**src/rtl/play_judge.sv**
```systemverilog
// play_judge: judges key hits against chart notes across LANES lanes, keeps
// session score/combo, and commits per-user bests to a small high-score table.
module play_judge #(
  parameter int unsigned LANES       = 7,
  parameter int unsigned CLOCK_BITS  = 32,
  parameter int unsigned SCORE_BITS  = 21,
  parameter int unsigned USER_BITS   = 2,
  parameter int unsigned WIN_PERFECT = 4,
  parameter int unsigned WIN_GOOD    = 12
) (
  input  logic                     clk,
  input  logic                     rst,
  input  logic                     en,
  input  logic [USER_BITS-1:0]     user,
  input  logic [1:0]               mod,
  input  logic [CLOCK_BITS-1:0]    system_clock,
  input  logic                     note_valid,
  input  logic [$clog2(LANES)-1:0] note_lane,
  input  logic [CLOCK_BITS-1:0]    note_time,
  output logic                     note_ready,
  input  logic [LANES-1:0]         hit_key,
  input  logic                     song_done,
  output logic                     judge_valid,
  output logic [1:0]               judge_grade,
  output logic [SCORE_BITS-1:0]    score,
  output logic [SCORE_BITS-1:0]    combo,
  output logic [SCORE_BITS-1:0]    max_combo,
  output logic [SCORE_BITS-1:0]    hs_score,
  output logic [SCORE_BITS-1:0]    hs_combo,
  output logic                     finished
);

  localparam int unsigned LANE_W       = $clog2(LANES);
  localparam int unsigned USERS        = 1 << USER_BITS;
  localparam int unsigned SUM_W        = SCORE_BITS + 1;
  localparam int unsigned BASE_PERFECT = 300;
  localparam int unsigned BASE_GOOD    = 100;

  localparam logic [1:0] GR_MISS    = 2'b00;
  localparam logic [1:0] GR_GOOD    = 2'b01;
  localparam logic [1:0] GR_PERFECT = 2'b10;

  typedef enum logic [2:0] {
    S_IDLE,
    S_ARMED,
    S_PENDING,
    S_COMMIT,
    S_DONE
  } state_t;

  state_t                  state;
  logic [LANES-1:0]        hit_q;
  logic [LANE_W-1:0]       pend_lane;
  logic [CLOCK_BITS-1:0]   pend_time;
  logic                    done_flag;

  logic [SCORE_BITS-1:0]   hs_s_tab [USERS];
  logic [SCORE_BITS-1:0]   hs_c_tab [USERS];

  logic [LANES-1:0]        key_edge;
  logic                    lane_edge;
  logic [CLOCK_BITS-1:0]   p_win;
  logic [CLOCK_BITS-1:0]   g_win;
  logic [CLOCK_BITS-1:0]   d_raw;
  logic                    d_neg;
  logic [CLOCK_BITS-1:0]   d_abs;
  logic                    too_early;
  logic                    too_late;
  logic                    judge_c;
  logic [1:0]              grade_c;
  logic [SUM_W-1:0]        base_c;
  logic [SUM_W-1:0]        sum_c;
  logic [SCORE_BITS-1:0]   score_hit;
  logic [SCORE_BITS-1:0]   combo_hit;
  logic [SCORE_BITS-1:0]   max_hit;
  logic [SCORE_BITS-1:0]   hs_s_new;
  logic [SCORE_BITS-1:0]   hs_c_new;

  // Rising edges of the raw key levels.
  assign key_edge = hit_key & ~hit_q;

  // Select the edge of the lane the pending note sits on.
  always_comb begin
    lane_edge = 1'b0;
    for (int unsigned i = 0; i < LANES; i++) begin
      if (pend_lane == LANE_W'(i)) lane_edge = key_edge[i];
    end
  end

  // Timing windows scaled by the speed mod (sampled every cycle).
  always_comb begin
    case (mod)
      2'b10: begin
        p_win = CLOCK_BITS'(WIN_PERFECT) << 1;
        g_win = CLOCK_BITS'(WIN_GOOD) << 1;
      end
      2'b11: begin
        p_win = CLOCK_BITS'(WIN_PERFECT) >> 1;
        g_win = CLOCK_BITS'(WIN_GOOD) >> 1;
      end
      default: begin
        p_win = CLOCK_BITS'(WIN_PERFECT);
        g_win = CLOCK_BITS'(WIN_GOOD);
      end
    endcase
  end

  // Signed hit offset (wraps modulo 2^CLOCK_BITS) and its magnitude.
  assign d_raw     = system_clock - pend_time;
  assign d_neg     = d_raw[CLOCK_BITS-1];
  assign d_abs     = d_neg ? (~d_raw + CLOCK_BITS'(1)) : d_raw;
  assign too_early = d_neg && (d_abs > g_win);
  assign too_late  = !d_neg && (d_abs > g_win);

  // Grade decision for the pending note in this cycle.
  always_comb begin
    judge_c = 1'b0;
    grade_c = GR_MISS;
    if (state == S_PENDING) begin
      if (too_late) begin
        judge_c = 1'b1;
        grade_c = GR_MISS;
      end else if (lane_edge && !too_early) begin
        judge_c = 1'b1;
        grade_c = (d_abs <= p_win) ? GR_PERFECT : GR_GOOD;
      end
    end
  end

  // Saturating score/combo update for a hit.
  always_comb begin
    base_c    = (grade_c == GR_PERFECT) ? SUM_W'(BASE_PERFECT) : SUM_W'(BASE_GOOD);
    sum_c     = {1'b0, score} + base_c + {1'b0, combo >> 4};
    score_hit = sum_c[SCORE_BITS] ? '1 : sum_c[SCORE_BITS-1:0];
    combo_hit = (&combo) ? combo : combo + SCORE_BITS'(1);
    max_hit   = (combo_hit > max_combo) ? combo_hit : max_combo;
  end

  // Candidate high-score entries for the selected user.
  assign hs_s_new = (score > hs_s_tab[user]) ? score : hs_s_tab[user];
  assign hs_c_new = (max_combo > hs_c_tab[user]) ? max_combo : hs_c_tab[user];

  assign hs_score = hs_s_tab[user];
  assign hs_combo = hs_c_tab[user];

  // Session FSM, scoring registers and high-score table.
  always_ff @(posedge clk) begin
    if (rst) begin
      state       <= S_IDLE;
      hit_q       <= '0;
      pend_lane   <= '0;
      pend_time   <= '0;
      done_flag   <= 1'b0;
      note_ready  <= 1'b0;
      judge_valid <= 1'b0;
      judge_grade <= GR_MISS;
      score       <= '0;
      combo       <= '0;
      max_combo   <= '0;
      finished    <= 1'b0;
      for (int unsigned i = 0; i < USERS; i++) begin
        hs_s_tab[i] <= '0;
        hs_c_tab[i] <= '0;
      end
    end else begin
      hit_q       <= hit_key;
      judge_valid <= 1'b0;
      if (!en) begin
        state       <= S_IDLE;
        pend_lane   <= '0;
        pend_time   <= '0;
        done_flag   <= 1'b0;
        note_ready  <= 1'b0;
        judge_grade <= GR_MISS;
        score       <= '0;
        combo       <= '0;
        max_combo   <= '0;
        finished    <= 1'b0;
      end else begin
        case (state)
          S_IDLE: begin
            state      <= S_ARMED;
            note_ready <= 1'b1;
          end
          S_ARMED: begin
            if (note_valid && note_ready) begin
              // An accepted note is never dropped; a coincident song end is remembered.
              pend_lane  <= note_lane;
              pend_time  <= note_time;
              done_flag  <= song_done;
              note_ready <= 1'b0;
              state      <= S_PENDING;
            end else if (song_done) begin
              note_ready <= 1'b0;
              state      <= S_COMMIT;
            end
          end
          S_PENDING: begin
            if (song_done) done_flag <= 1'b1;
            if (judge_c) begin
              judge_valid <= 1'b1;
              judge_grade <= grade_c;
              if (grade_c == GR_MISS) begin
                combo <= '0;
              end else begin
                score     <= score_hit;
                combo     <= combo_hit;
                max_combo <= max_hit;
              end
              if (done_flag || song_done) begin
                done_flag <= 1'b0;
                state     <= S_COMMIT;
              end else begin
                note_ready <= 1'b1;
                state      <= S_ARMED;
              end
            end
          end
          S_COMMIT: begin
            hs_s_tab[user] <= hs_s_new;
            hs_c_tab[user] <= hs_c_new;
            finished       <= 1'b1;
            state          <= S_DONE;
          end
          S_DONE: begin
            finished <= 1'b1;
          end
          default: begin
            state <= S_IDLE;
          end
        endcase
      end
    end
  end

endmodule

```
**config.mk**
```make
export PLATFORM = asap7
export DESIGN_NAME = play_judge
export DESIGN_NICKNAME = d
export VERILOG_FILES = /design/src/rtl/play_judge.sv
export SDC_FILE = /design/constraint.sdc
export NUM_CORES = 1
export LEC_CHECK = 0
export BUFFER_PORTS_ARGS = -buffer_cell BUFx2_ASAP7_75t_R
export CORE_ASPECT_RATIO = 0.75
export CORE_MARGIN = 2.5
export CORE_UTILIZATION = 51
export CORNER = TC
export DETAILED_ROUTE_END_ITERATION = 8
export GPL_TIMING_DRIVEN = 0
export PLACE_DENSITY = 0.71
export SYNTH_ARGS = -nofsm -noshare
export SYNTH_HDL_FRONTEND = slang
export SYNTH_SLANG_ARGS = --single-unit
```
**constraint.sdc**
```tcl
# times in ps, capacitances in fF
create_clock -name clk -period 2630 [get_ports clk]
set_input_delay 263 -clock clk [delete_from_list [all_inputs] [get_ports clk]]
set_output_delay 263 -clock clk [all_outputs]
set_load 1 [all_outputs]
```
==> reports/metrics.yaml, run 1 <==
run_status:
  run_status: "complete, no violations"
synthesis:
  synth_top_cell_by_area: "DFFHQNx1"
  synth_seq_area_share: 0.2683
  synth_top_area_frac: 0.2683
  synth_comb_area_leader: "compound AO/OA/AOI/OAI gates"
  netlist_instances: 2525
  synth_fa_ha_area_frac: 0.02693
  synth_area_leaders: "DFFHQNx1 (27%), NAND2x1 (6.4%), AO21x1 (6.1%)"
  netlist-cell-type-count: 45
  synth_xor_xnor_area_share: 0.08635
  yosysWarnings: 1
  synth-seq-cells: 282
  synth-simple-area-share: 0.2693
  syn_nets: 2615
  synth_compound_area_frac: 0.2731
  syn_area_per_cell_um2: 0.1214
  synth.cell_area_um2: 306.4
route:
  ant_nets: 0
  firstDrtPassIters: 4
  drtIter0Drc: 782
  wl_per_cell_um: 2.969
  wl_um: 8730
  via_per_inst: 8.596
  drc: 0
  vias: 25272
clocking:
  clk_path_buf_depth: 3
  numCtsBuffers: 18
  clkSinkCount: 282
  cts-root-buf: "BUFx8"
  path_clk_slew_ps: 17
  clkLatencyLatePin_ps: 91
  ctsResizeCount: 0
  cts_tree: "built"
  ctsHtreeMaxLevel: 1
  postCtsHoldBufs: 0
  postCtsSetupBuffers: 0
worst_setup_path:
  cp.buffers_inverters: 3
  slowest_stage: "FAx1"
  worstSetupEndpointType: "flip-flop"
  rrSetupSlack_ps: 1344
  worstSetupEndpoint: "score[10]$_SDFFE_PP0P_"
  crit_type: "in2reg"
  required_ps: 2699
  rr_endpoint: "score[7]$_SDFFE_PP0P_"
  cp.depth: 33
  crit_path_max_fanout: 10
  reg2regPathDepth: 32
  cpPeakStageDelay_ps: 91
  path_delay_family: "simple AND/OR/NAND/NOR gates"
  start_kind: "primary input"
  r2r_start: "pend_time[0]$_SDFFE_PP0P_"
  worstSetupStartpoint: "system_clock[0]"
  crit_arrival_ps: 1477
floorplan:
  initial_utilization: 0.5219
  die_x_um: 33.30
  core_area_um2: 587.2
  die-area_um2: 873.5
  fp-row-count: 77
  die_h_um: 26.23
  pin_count: 193
placement:
  gp_routability_congestion: 0.6170
  hpwl_um: 6980
  preCtsSetupSlack_ps: 1146
  io_buffers: 190
timing:
  finalHoldViolCount: 0
  finalMaxSlewViolations: 0
  finalClockSkew_ps: 8.489
  tightest_slew_ps: 106.0
  relSlewSlack: 0.6689
  tns_ps: 0
  rsz0062_at_grt: "no"
  finalHoldWorstSlack_ps: 52.77
  timing.final.crit_share: 0.5353
  setup_viol: 0
  period_needed_ps: 1408
  max_clock_freq_mhz: 710.3
  setup_ws_ps: 1222
worst_hold_path:
  worstHoldPathCells: 1
  hold_path.class: "reg2reg"
run:
  max-cap-violations: 0
cells_and_area:
  nFillCells: 3149
  drive_gt1_frac: 0.3899
  num-nets-final: 2825
  n_antenna_cell: 0
  finish.utilization: 0.5679
  area_delta_synth_final_pct: 8.812
global_route:
  grtUsageTotal: 0.1134
  overflow: 0
  grt_first_pass_wirelength_um: 12620
  grt_pass1_vias: 21432
  grt_max_degree: 24
power_and_ir_drop:
  p_leak_nw: 328.8
  p_per_area_nw_per_um2: 832.4
  worst_ir_drop_vdd_v: 0.0004546
-- cell type report --
type                    count  area [um2]  area share
plain buffers             204       15.12     0.04534
clock buffers              25       6.313     0.01893
clock inverters             7       1.210    0.003629
inverters                 186       8.136     0.02440
multi-input cells        1853       201.0      0.6027
flip-flops and latches    282       82.23      0.2466
well taps                 193       5.628     0.01688
repair buffers            190       13.85     0.04154
-- power by group --
group | internal (mW) | total [mW] | switching, mW
sequential | 0.127 | 0.128 | 0.000321
combinational | 0.0212 | 0.0478 | 0.0263
clock | 0.0517 | 0.102 | 0.0503
-- worst reg2reg max path: cells and delay by family (launching register included) --
kind	cells	stage delay (ps)
and+or+nand+nor	13	517
xor gates and xnor gates	1	40
adders and majority gates	6	261
buffers and inverters	2	71
AOI/OAI and AO/OA	10	311
DFF	1	69
-- logic make-up after synthesis --
kind of cell / after synthesis
simple gates: 900
compound gates: 729
buf+inv: 390
flops: 282
xor+xnor: 165
fa+ha+maj: 59
-- how the worst min path moves through the flow --
stage / endpoint / slack [ps] / start
floorplan: hs_s_tab[1][3]$_SDFFCE_PN0P_ / 51 / hs_s_tab[1][3]$_SDFFCE_PN0P_
global placement: hs_s_tab[1][8]$_SDFFCE_PN0P_ / 52 / hs_s_tab[1][8]$_SDFFCE_PN0P_
detailed placement: hs_s_tab[1][8]$_SDFFCE_PN0P_ / 52 / hs_s_tab[1][8]$_SDFFCE_PN0P_
CTS: hs_c_tab[1][0]$_SDFFCE_PN0P_ / 53 / hs_c_tab[1][0]$_SDFFCE_PN0P_
global route: hs_c_tab[1][12]$_SDFFCE_PN0P_ / 55 / hs_c_tab[1][12]$_SDFFCE_PN0P_
finish: hs_c_tab[1][0]$_SDFFCE_PN0P_ / 53 / hs_c_tab[1][0]$_SDFFCE_PN0P_
-- synthesized netlist by cell type, drive strengths merged --
| master | number |
|---|---|
| DFFHQN | 282 |
| NAND2 | 225 |
| AO21 | 214 |
| BUF | 204 |
| INV | 186 |
| OR3 | 175 |
| OA211 | 139 |
| OAI21 | 133 |
| AND2 | 112 |
| XNOR2 | 112 |
| NOR2 | 99 |
| AND3 | 95 |
| OR2 | 82 |
| OA21 | 68 |
| XOR2 | 53 |
| MAJ | 52 |
| OAI22 | 46 |
| AOI21 | 38 |
| OR4 | 35 |
| AND4 | 30 |
| AOI211 | 21 |
| AO22 | 20 |
| NOR3 | 17 |
| AND5 | 13 |
| OR5 | 10 |
| AO221 | 8 |
| AO32 | 7 |
| AOI221 | 7 |
| FA | 7 |
| NAND3 | 7 |
| AO211 | 5 |
| AOI22 | 5 |
| OA31 | 5 |
| AO31 | 4 |
| OA22 | 4 |
| OA221 | 2 |
| AO222 | 1 |
| AO33 | 1 |
| OA222 | 1 |
-- sequential cells by signal, summed over array words and instances, names as in the netlist --
| signal | cells |
|---|---|
| finished | 1 |
| judge_valid | 1 |
| score | 21 |
| note_ready | 1 |
| state | 3 |
| hs_c_tab | 84 |
| judge_grade | 2 |
| done_flag | 1 |
| hs_s_tab | 84 |
| combo | 21 |
| pend_lane | 3 |
| hit_q | 7 |
| pend_time | 32 |
| max_combo | 21 |
-- metal layers --
layer  part of all wire  up-vias  GRT usage  routed length, um
M2                 0.39    13676     0.2956               3377
M4                 0.18      223    0.04927               1537
M7                    0        -          0                  0
M1                    -     9181          -                  -
M5                0.035       11    0.02506                305
M6              0.00046        0          0                  4
M3                 0.40     2181     0.1884               3504
-- through the flow --
stage | cells | area [um2] | power (mW)
after floorplan | 2525 | 306.4 | 0.1693
after global placement | 2908 | 325.9 | 0.1790
after detailed placement | 2908 | 325.9 | 0.1794
after CTS | 2940 | 333.4 | 0.2777
after global routing | 2940 | 333.4 | 0.2832
final | 2940 | 333.4 | 0.2776
-- layout by cell type, fill, tap and decap left out, types with 11 or more instances in the layout --
cell type  instances
OAI22x1           46
OA211x2          139
AND3x1            95
AO21x1           214
OR4x1             35
XOR2x2            53
BUFx2            390
NOR2x1            99
NOR3x1            17
OR3x1            175
MAJx2             52
NAND2x1          225
AOI21x1           38
OA21x2            68
AND4x1            28
XNOR2x2          112
AO22x1            20
AND2x2           111
AND5x1            11
OAI21x1          133
OR2x2             82
DFFHQNx1         282
BUFx16f           16
AOI211x1          21
INVx1            186
Note: power is estimated with default switching activity, not from simulation.
==> inputs of run 2 (changes only) <==
PLACE_DENSITY = 0.74   (was 0.71)
clock period = 1161 ps   (was 2630 ps; I/O delays follow)
==> run 2 against run 1 <==
Against the previous run:
- critical path depth is 1 lower
- utilization increased by 0.61 points
- routed wire length shrank 0.31%
- clock power increased by 120%
- register-to-register slack worse by 1300 ps
- non-clock buffer count is 34 higher
==> reports/metrics.yaml, run 2 (same netlist as run 1, synthesis figures left out) <==
run_status:
  run_status: "complete, no violations"  # unchanged
worst_setup_path:
  worstSetupEndpointType: "flip-flop"  # unchanged
  cpPeakStageDelay_ps: 71  # was 91 ps
  crit_path_max_fanout: 10  # unchanged
  cp.buffers_inverters: 3  # unchanged
  path_delay_family: "simple AND/OR/NAND/NOR gates"  # unchanged
  reg2regPathDepth: 32  # unchanged
  start_kind: "flip-flop"  # was primary input
  required_ps: 1233  # was 2699 ps
  r2r_start: "pend_time[8]$_SDFFE_PP0P_"  # was pend_time[0]$_SDFFE_PP0P_
  slowest_stage: "DFFHQNx1"  # was FAx1
  rrSetupSlack_ps: 27  # was 1344 ps
  crit_arrival_ps: 1206  # was 1477 ps
  crit_type: "reg2reg"  # was in2reg
  rr_endpoint: "score[2]$_SDFFE_PP0P_"  # was score[7]$_SDFFE_PP0P_
clocking:
  clk_path_buf_depth: 3  # unchanged
  postCtsHoldBufs: 0  # unchanged
  ctsHtreeMaxLevel: 1  # unchanged
  cts-root-buf: "BUFx8"  # unchanged
  path_clk_slew_ps: 17  # about the same
  clkSinkCount: 282  # unchanged
  clkLatencyLatePin_ps: 92  # was 91 ps
  numCtsBuffers: 18  # unchanged
  cts_tree: "built"  # unchanged
power_and_ir_drop:
  worst_ir_drop_vdd_v: 0.001387  # was 0.0004546 V
  p_leak_nw: 336.7  # was 328.8 nW
  p_per_area_nw_per_um2: 1853  # was 832.4 nW/um2
global_route:
  grt_pass1_vias: 21506  # was 21432
  grtUsageTotal: 0.1126  # was 0.1134
  overflow: 0  # unchanged
  top_usage_layer: "M2"  # unchanged
  grt_use_m2: 0.2869  # was 0.2956
  grt_max_degree: 23  # was 24
  grt_use_m3: 0.1928  # was 0.1884
  grt_util_m4: 0.04647  # was 0.04927
  grt_first_pass_wirelength_um: 12560  # was 12620 um
worst_hold_path:
  worstHoldPathCells: 2  # was 1
  worst_hold_path.endpoint: "hit_q[3]$_SDFF_PP0_"  # was hs_c_tab[1][0]$_SDFFCE_PN0P_
  hold_path.class: "in2reg"  # was reg2reg
  hold_path_startpoint: "hit_key[3]"  # was hs_c_tab[1][0]$_SDFFCE_PN0P_
floorplan:
  fp-row-count: 77  # unchanged
  die_x_um: 33.30  # unchanged
  die-area_um2: 873.5  # unchanged
  pin_count: 193  # unchanged
  core_area_um2: 587.2  # unchanged
  initial_utilization: 0.5219  # unchanged
  die_h_um: 26.23  # unchanged
route:
  wl_um: 8703  # was 8730 um
  drc: 0  # unchanged
  vias: 25489  # was 25272
  wl_per_cell_um: 2.928  # was 2.969 um
  firstDrtPassIters: 5  # was 4
  drtIter0Drc: 514  # was 782
  ant_nets: 0  # unchanged
  via_per_inst: 8.576  # was 8.596
placement:
  gp_routability_congestion: 0.6111  # was 0.6170
  hpwl_um: 6891  # was 6980 um
  dp_cells: 2908  # unchanged
  io_buffers: 190  # unchanged
cells_and_area:
  layout_commonest_cell: "BUFx2"  # unchanged
  drive_gt1_frac: 0.4023  # was 0.3899
  area_delta_synth_final_pct: 9.977  # was 8.812%
  finalNonFillerCells: 2972  # was 2940
  n_antenna_cell: 0  # unchanged
  most-common-layout-cells: "BUFx2 (391), DFFHQNx1 (279), NAND2x1 (224), AO21x1 (211), INVx1 (186)"  # was BUFx2 (390), DFFHQNx1 (282), NAND2x1 (225), AO21x1 (214), INVx1 (186)
  num-nets-final: 2859  # was 2825
  top_regs: "hs_c_tab x84, hs_s_tab x84, pend_time x32"  # unchanged
  nFillCells: 3020  # was 3149
timing:
  tightest_slew_ps: 109.8  # was 106.0 ps
  tns_ps: 0  # unchanged
  timing.final.crit_share: 0.9769
  period_needed_ps: 1134
  relSlewSlack: 0.6570  # was 0.6689
  setup_viol: 0  # unchanged
  finalMaxSlewViolations: 0  # unchanged
  finalHoldViolCount: 0  # unchanged
  finalClockSkew_ps: 10.21  # was 8.489 ps
  max_clock_freq_mhz: 881.7
run:
  max-cap-violations: 0  # unchanged
-- run 2: cell count changes in the layout (fill, tap and decap cells not counted), sizes merged --
cell,change
CKINVDC,-1
BUF,+35
INV,-2
-- run 2: how the worst max path moves through the flow --
stage | cells past startpoint | to | slack [ps] | start
6_report | 32 | score[2]$_SDFFE_PP0P_ | 27 | pend_time[8]$_SDFFE_PP0P_
5_1_grt | 33 | score[2]$_SDFFE_PP0P_ | -4 | pend_time[0]$_SDFFE_PP0P_
4_1_cts | 33 | score[6]$_SDFFE_PP0P_ | 0.9 | pend_time[0]$_SDFFE_PP0P_
3_5_place_dp | 32 | score[6]$_SDFFE_PP0P_ | -123 | system_clock[0]
3_3_place_gp | 32 | score[6]$_SDFFE_PP0P_ | -108 | system_clock[0]
2_1_floorplan | 31 | score[5]$_SDFFE_PP0P_ | -3 | system_clock[0]
-- run 2: power breakdown --
| group | leakage, nW | switching [mW] | internal (mW) |
|---|---|---|---|
| registers | 61.9 | 0.000717 | 0.289 |
| clock network | 10.4 | 0.109 | 0.117 |
| logic | 264 | 0.0602 | 0.0486 |
| total | 337 | 0.170 | 0.454 |
-- run 2: cell type report --
cell class	instances	area, um2	area share
multi-input combinational	1853	201.8	0.5988
sequential	282	82.27	0.2441
timing repair buffer	224	16.88	0.05010
buffer	204	15.19	0.04508
inverter	186	8.136	0.02414
clock buffer	26	6.430	0.01908
tap	193	5.628	0.01670
clock inverter	4	0.6561	0.001947
-- run 2: layer usage --
layer	wire, um	vias to the layer above
M4	1435	240
M7	0	-
M3	3573	2136
M1	-	9247
M5	349	2
M2	3345	13864
M6	0	0
-- run 2: stage by stage --
step,cell area (um2),utilization,power [mW],worst slack (ps),hold WS (ps)
after floorplan,307.1,-,0.3835,-3.475,50.82
after global placement,326.6,0.5562,0.4054,-107.6,52.24
after detailed placement,326.6,0.5562,0.4063,-122.5,52.48
after CTS,334.4,0.5695,0.6236,0.8750,41.16
after global routing,337.0,0.5740,0.6370,-3.615,41.89
final,337.0,0.5740,0.6245,26.79,47.46
-- run 2: worst register-to-register path: cells and delay by family (launching register included) --
family,cells,stage delay (ps)
compound gates,13,373
xor+xnor,1,53
fa+ha+maj,3,118
buf+inv,3,88
flops,1,71
simple gates,12,414
-- run 2: repair_timing --
action | in CTS | in global routing
pin swaps | 1 | 16
setup buffers | 7 | 26
cloned | 0 | 1
gates resized for setup | 3 | 14
endpoints found under the setup margin | 20 | 19
hold endpoints to repair | 0 | 0
==> inputs of run 3 (changes only) <==
==> constraint.sdc (replaced) <==
# times in ps, capacitances in fF
create_clock -name clk -period 940 [get_ports clk]
set_input_delay 94 -clock clk [delete_from_list [all_inputs] [get_ports clk]]
set_output_delay 94 -clock clk [all_outputs]
set_load 5 [all_outputs]
==> run 3 against run 2 <==
Against the previous run:
- the flow now finishes with violations (setup timing)
- non-clock buffer count increased by 29
- combinational power is 28% higher
- clock-buffer cell count shrank 4
- power rose by 20%
- critical path depth is the same
- setup slack got worse by 200 ps
- clock power up 12%
==> reports/metrics.yaml, run 3 (same netlist as run 1, synthesis figures left out) <==
run_status:
  run_status: "complete, but fails checks"  # was complete, no violations
  violations: "setup timing"
global_route:
  grt_max_degree: 24  # was 23
  overflow: 0  # unchanged
  grt_first_pass_wirelength_um: 12620  # was 12560 um
  grt_pass1_vias: 21800  # was 21506
  grtUsageTotal: 0.1132  # was 0.1126
timing:
  finalClockSkew_ps: 9.464  # was 10.21 ps
  timing.final.crit_share: 1.180  # was 0.9769
  rsz0062_at_grt: "yes"
  finalHoldWorstSlack_ps: 26.85  # was 47.46 ps
  relSlewSlack: 0.6600  # was 0.6570
  finalHoldViolCount: 0  # unchanged
  setup_ws_ps: -169.6  # was 26.79 ps
  tns_ps: -3343  # was 0 ps
  tightest_slew_ps: 108.8  # was 109.8 ps
  finalMaxSlewViolations: 0  # unchanged
  max_clock_freq_mhz: 901.2  # was 881.7 MHz
  setup_viol: 21  # was 0
  period_needed_ps: 1110  # was 1134 ps
worst_setup_path:
  crit_arrival_ps: 1181  # was 1206 ps
  path_delay_family: "simple AND/OR/NAND/NOR gates"  # unchanged
  crit_type: "reg2reg"  # unchanged
  rr_endpoint: "score[0]$_SDFFE_PP0P_"  # was score[2]$_SDFFE_PP0P_
  worstSetupEndpointType: "flip-flop"  # unchanged
  cp.buffers_inverters: 3  # unchanged
  r2r_start: "pend_time[8]$_SDFFE_PP0P_"  # unchanged
  slowest_stage: "DFFHQNx1"  # unchanged
  crit_path_max_fanout: 10  # unchanged
  start_kind: "flip-flop"  # unchanged
  rrSetupSlack_ps: -170  # was 27 ps
  required_ps: 1011  # was 1233 ps
  reg2regPathDepth: 32  # unchanged
  cpPeakStageDelay_ps: 70  # was 71 ps
clocking:
  clk_path_buf_depth: 3  # unchanged
  path_clk_slew_ps: 18  # was 17 ps
  clkLatencyLatePin_ps: 89  # was 92 ps
  postCtsHoldBufs: 0  # unchanged
  numCtsBuffers: 17  # was 18
  clkSinkCount: 282  # unchanged
  cts-root-buf: "BUFx8"  # unchanged
  ctsHtreeMaxLevel: 1  # unchanged
  cts_tree: "built"  # unchanged
worst_hold_path:
  hold_path_startpoint: "hit_key[4]"  # was hit_key[3]
  worst_hold_path.endpoint: "hit_q[4]$_SDFF_PP0_"  # was hit_q[3]$_SDFF_PP0_
  hold_path.class: "in2reg"  # unchanged
  worstHoldPathCells: 2  # unchanged
route:
  firstDrtPassIters: 5  # unchanged
  drtIter0Drc: 616  # was 514
  drc: 0  # unchanged
  wl_um: 8715  # was 8703 um
  wl_per_cell_um: 2.907  # was 2.928 um
  ant_nets: 0  # unchanged
  via_per_inst: 8.476  # was 8.576
  vias: 25411  # was 25489
placement:
  preCtsSetupSlack_ps: -319.2  # was -122.5 ps
  gp_routability_congestion: 0.6022  # was 0.6111
  dp_cells: 2908  # unchanged
  hpwl_um: 6905  # was 6891 um
  postPlaceCellArea_um2: 326.6  # unchanged
  io_buffers: 190  # unchanged
floorplan:
  initial_utilization: 0.5219  # unchanged
  die-area_um2: 873.5  # unchanged
  fp-row-count: 77  # unchanged
  pin_count: 193  # unchanged
  die_h_um: 26.23  # unchanged
  die_x_um: 33.30  # unchanged
  core_area_um2: 587.2  # unchanged
cells_and_area:
  fin_area_um2: 338.6  # was 337.0 um2
  num-nets-final: 2887  # was 2859
  layout_commonest_cell: "BUFx2"  # unchanged
  finish.utilization: 0.5767  # was 0.5740
  top_regs: "hs_c_tab x84, hs_s_tab x84, pend_time x32"  # unchanged
  finalNonFillerCells: 2998  # was 2972
  n_antenna_cell: 0  # unchanged
  drive_gt1_frac: 0.4089  # was 0.4023
  area_delta_synth_final_pct: 10.50  # was 9.977%
  most-common-layout-cells: "BUFx2 (389), DFFHQNx1 (281), NAND2x1 (224), AO21x1 (209), INVx1 (186)"  # was BUFx2 (391), DFFHQNx1 (279), NAND2x1 (224), AO21x1 (211), INVx1 (186)
power_and_ir_drop:
  p_per_area_nw_per_um2: 2216  # was 1853 nW/um2
  worst_ir_drop_vdd_v: 0.001194  # was 0.001387 V
  p_total_mw: 0.7502  # was 0.6245 mW
  p_leak_nw: 341.1  # was 336.7 nW
run:
  max-cap-violations: 0  # unchanged
## run 3: cell count changes in the layout (fill, tap and decap cells not counted), sizes merged
cell / before / now
BUF: 454 / 479
INV: 189 / 191
CKINVDC: 1 / 0
## run 3: repair_timing
action / CTS / global route
setup endpoints to repair: 21 / 21
setup buffers: 35 / 27
resized for setup: 16 / 4
pin swaps: 38 / 35
cloned: 1 / 0
## run 3: per-layer routing
layer	share of wire	wire [um]	track usage
M2	0.38	3341	0.2890
M3	0.42	3659	0.1987
M4	0.16	1405	0.04298
M5	0.035	306	0.02425
M6	0.00046	4	0
M7	0	0	0
## run 3: report_power, final
| part | internal, mW | total (mW) | switching (mW) |
|---|---|---|---|
| Sequential | 0.356 | 0.357 | 0.000831 |
| Combinational | 0.0613 | 0.140 | 0.0784 |
| Clock | 0.123 | 0.253 | 0.130 |
| Total | 0.541 | 0.750 | 0.209 |
## run 3: worst max path at each step
stage	startpoint	end	slack [ps]	cells past startpoint
6_report	pend_time[8]$_SDFFE_PP0P_	score[0]$_SDFFE_PP0P_	-170	32
5_1_grt	pend_time[8]$_SDFFE_PP0P_	score[0]$_SDFFE_PP0P_	-199	32
4_1_cts	pend_time[0]$_SDFFE_PP0P_	score[0]$_SDFFE_PP0P_	-165	33
3_5_place_dp	system_clock[0]	score[16]$_SDFFE_PP0P_	-319	32
3_3_place_gp	system_clock[0]	score[6]$_SDFFE_PP0P_	-304	32
2_1_floorplan	system_clock[0]	score[5]$_SDFFE_PP0P_	-203	31
## run 3: cell type report
| class | count | area, um2 |
|---|---|---|
| buffer | 204 | 15.19 |
| clock buffer | 22 | 5.468 |
| clock inverter | 5 | 0.4520 |
| fill | 3163 | 248.5 |
| inverter | 186 | 8.136 |
| multi-input combinational | 1853 | 201.9 |
| sequential | 282 | 82.25 |
| tap | 193 | 5.628 |
| timing repair buffer | 253 | 19.60 |
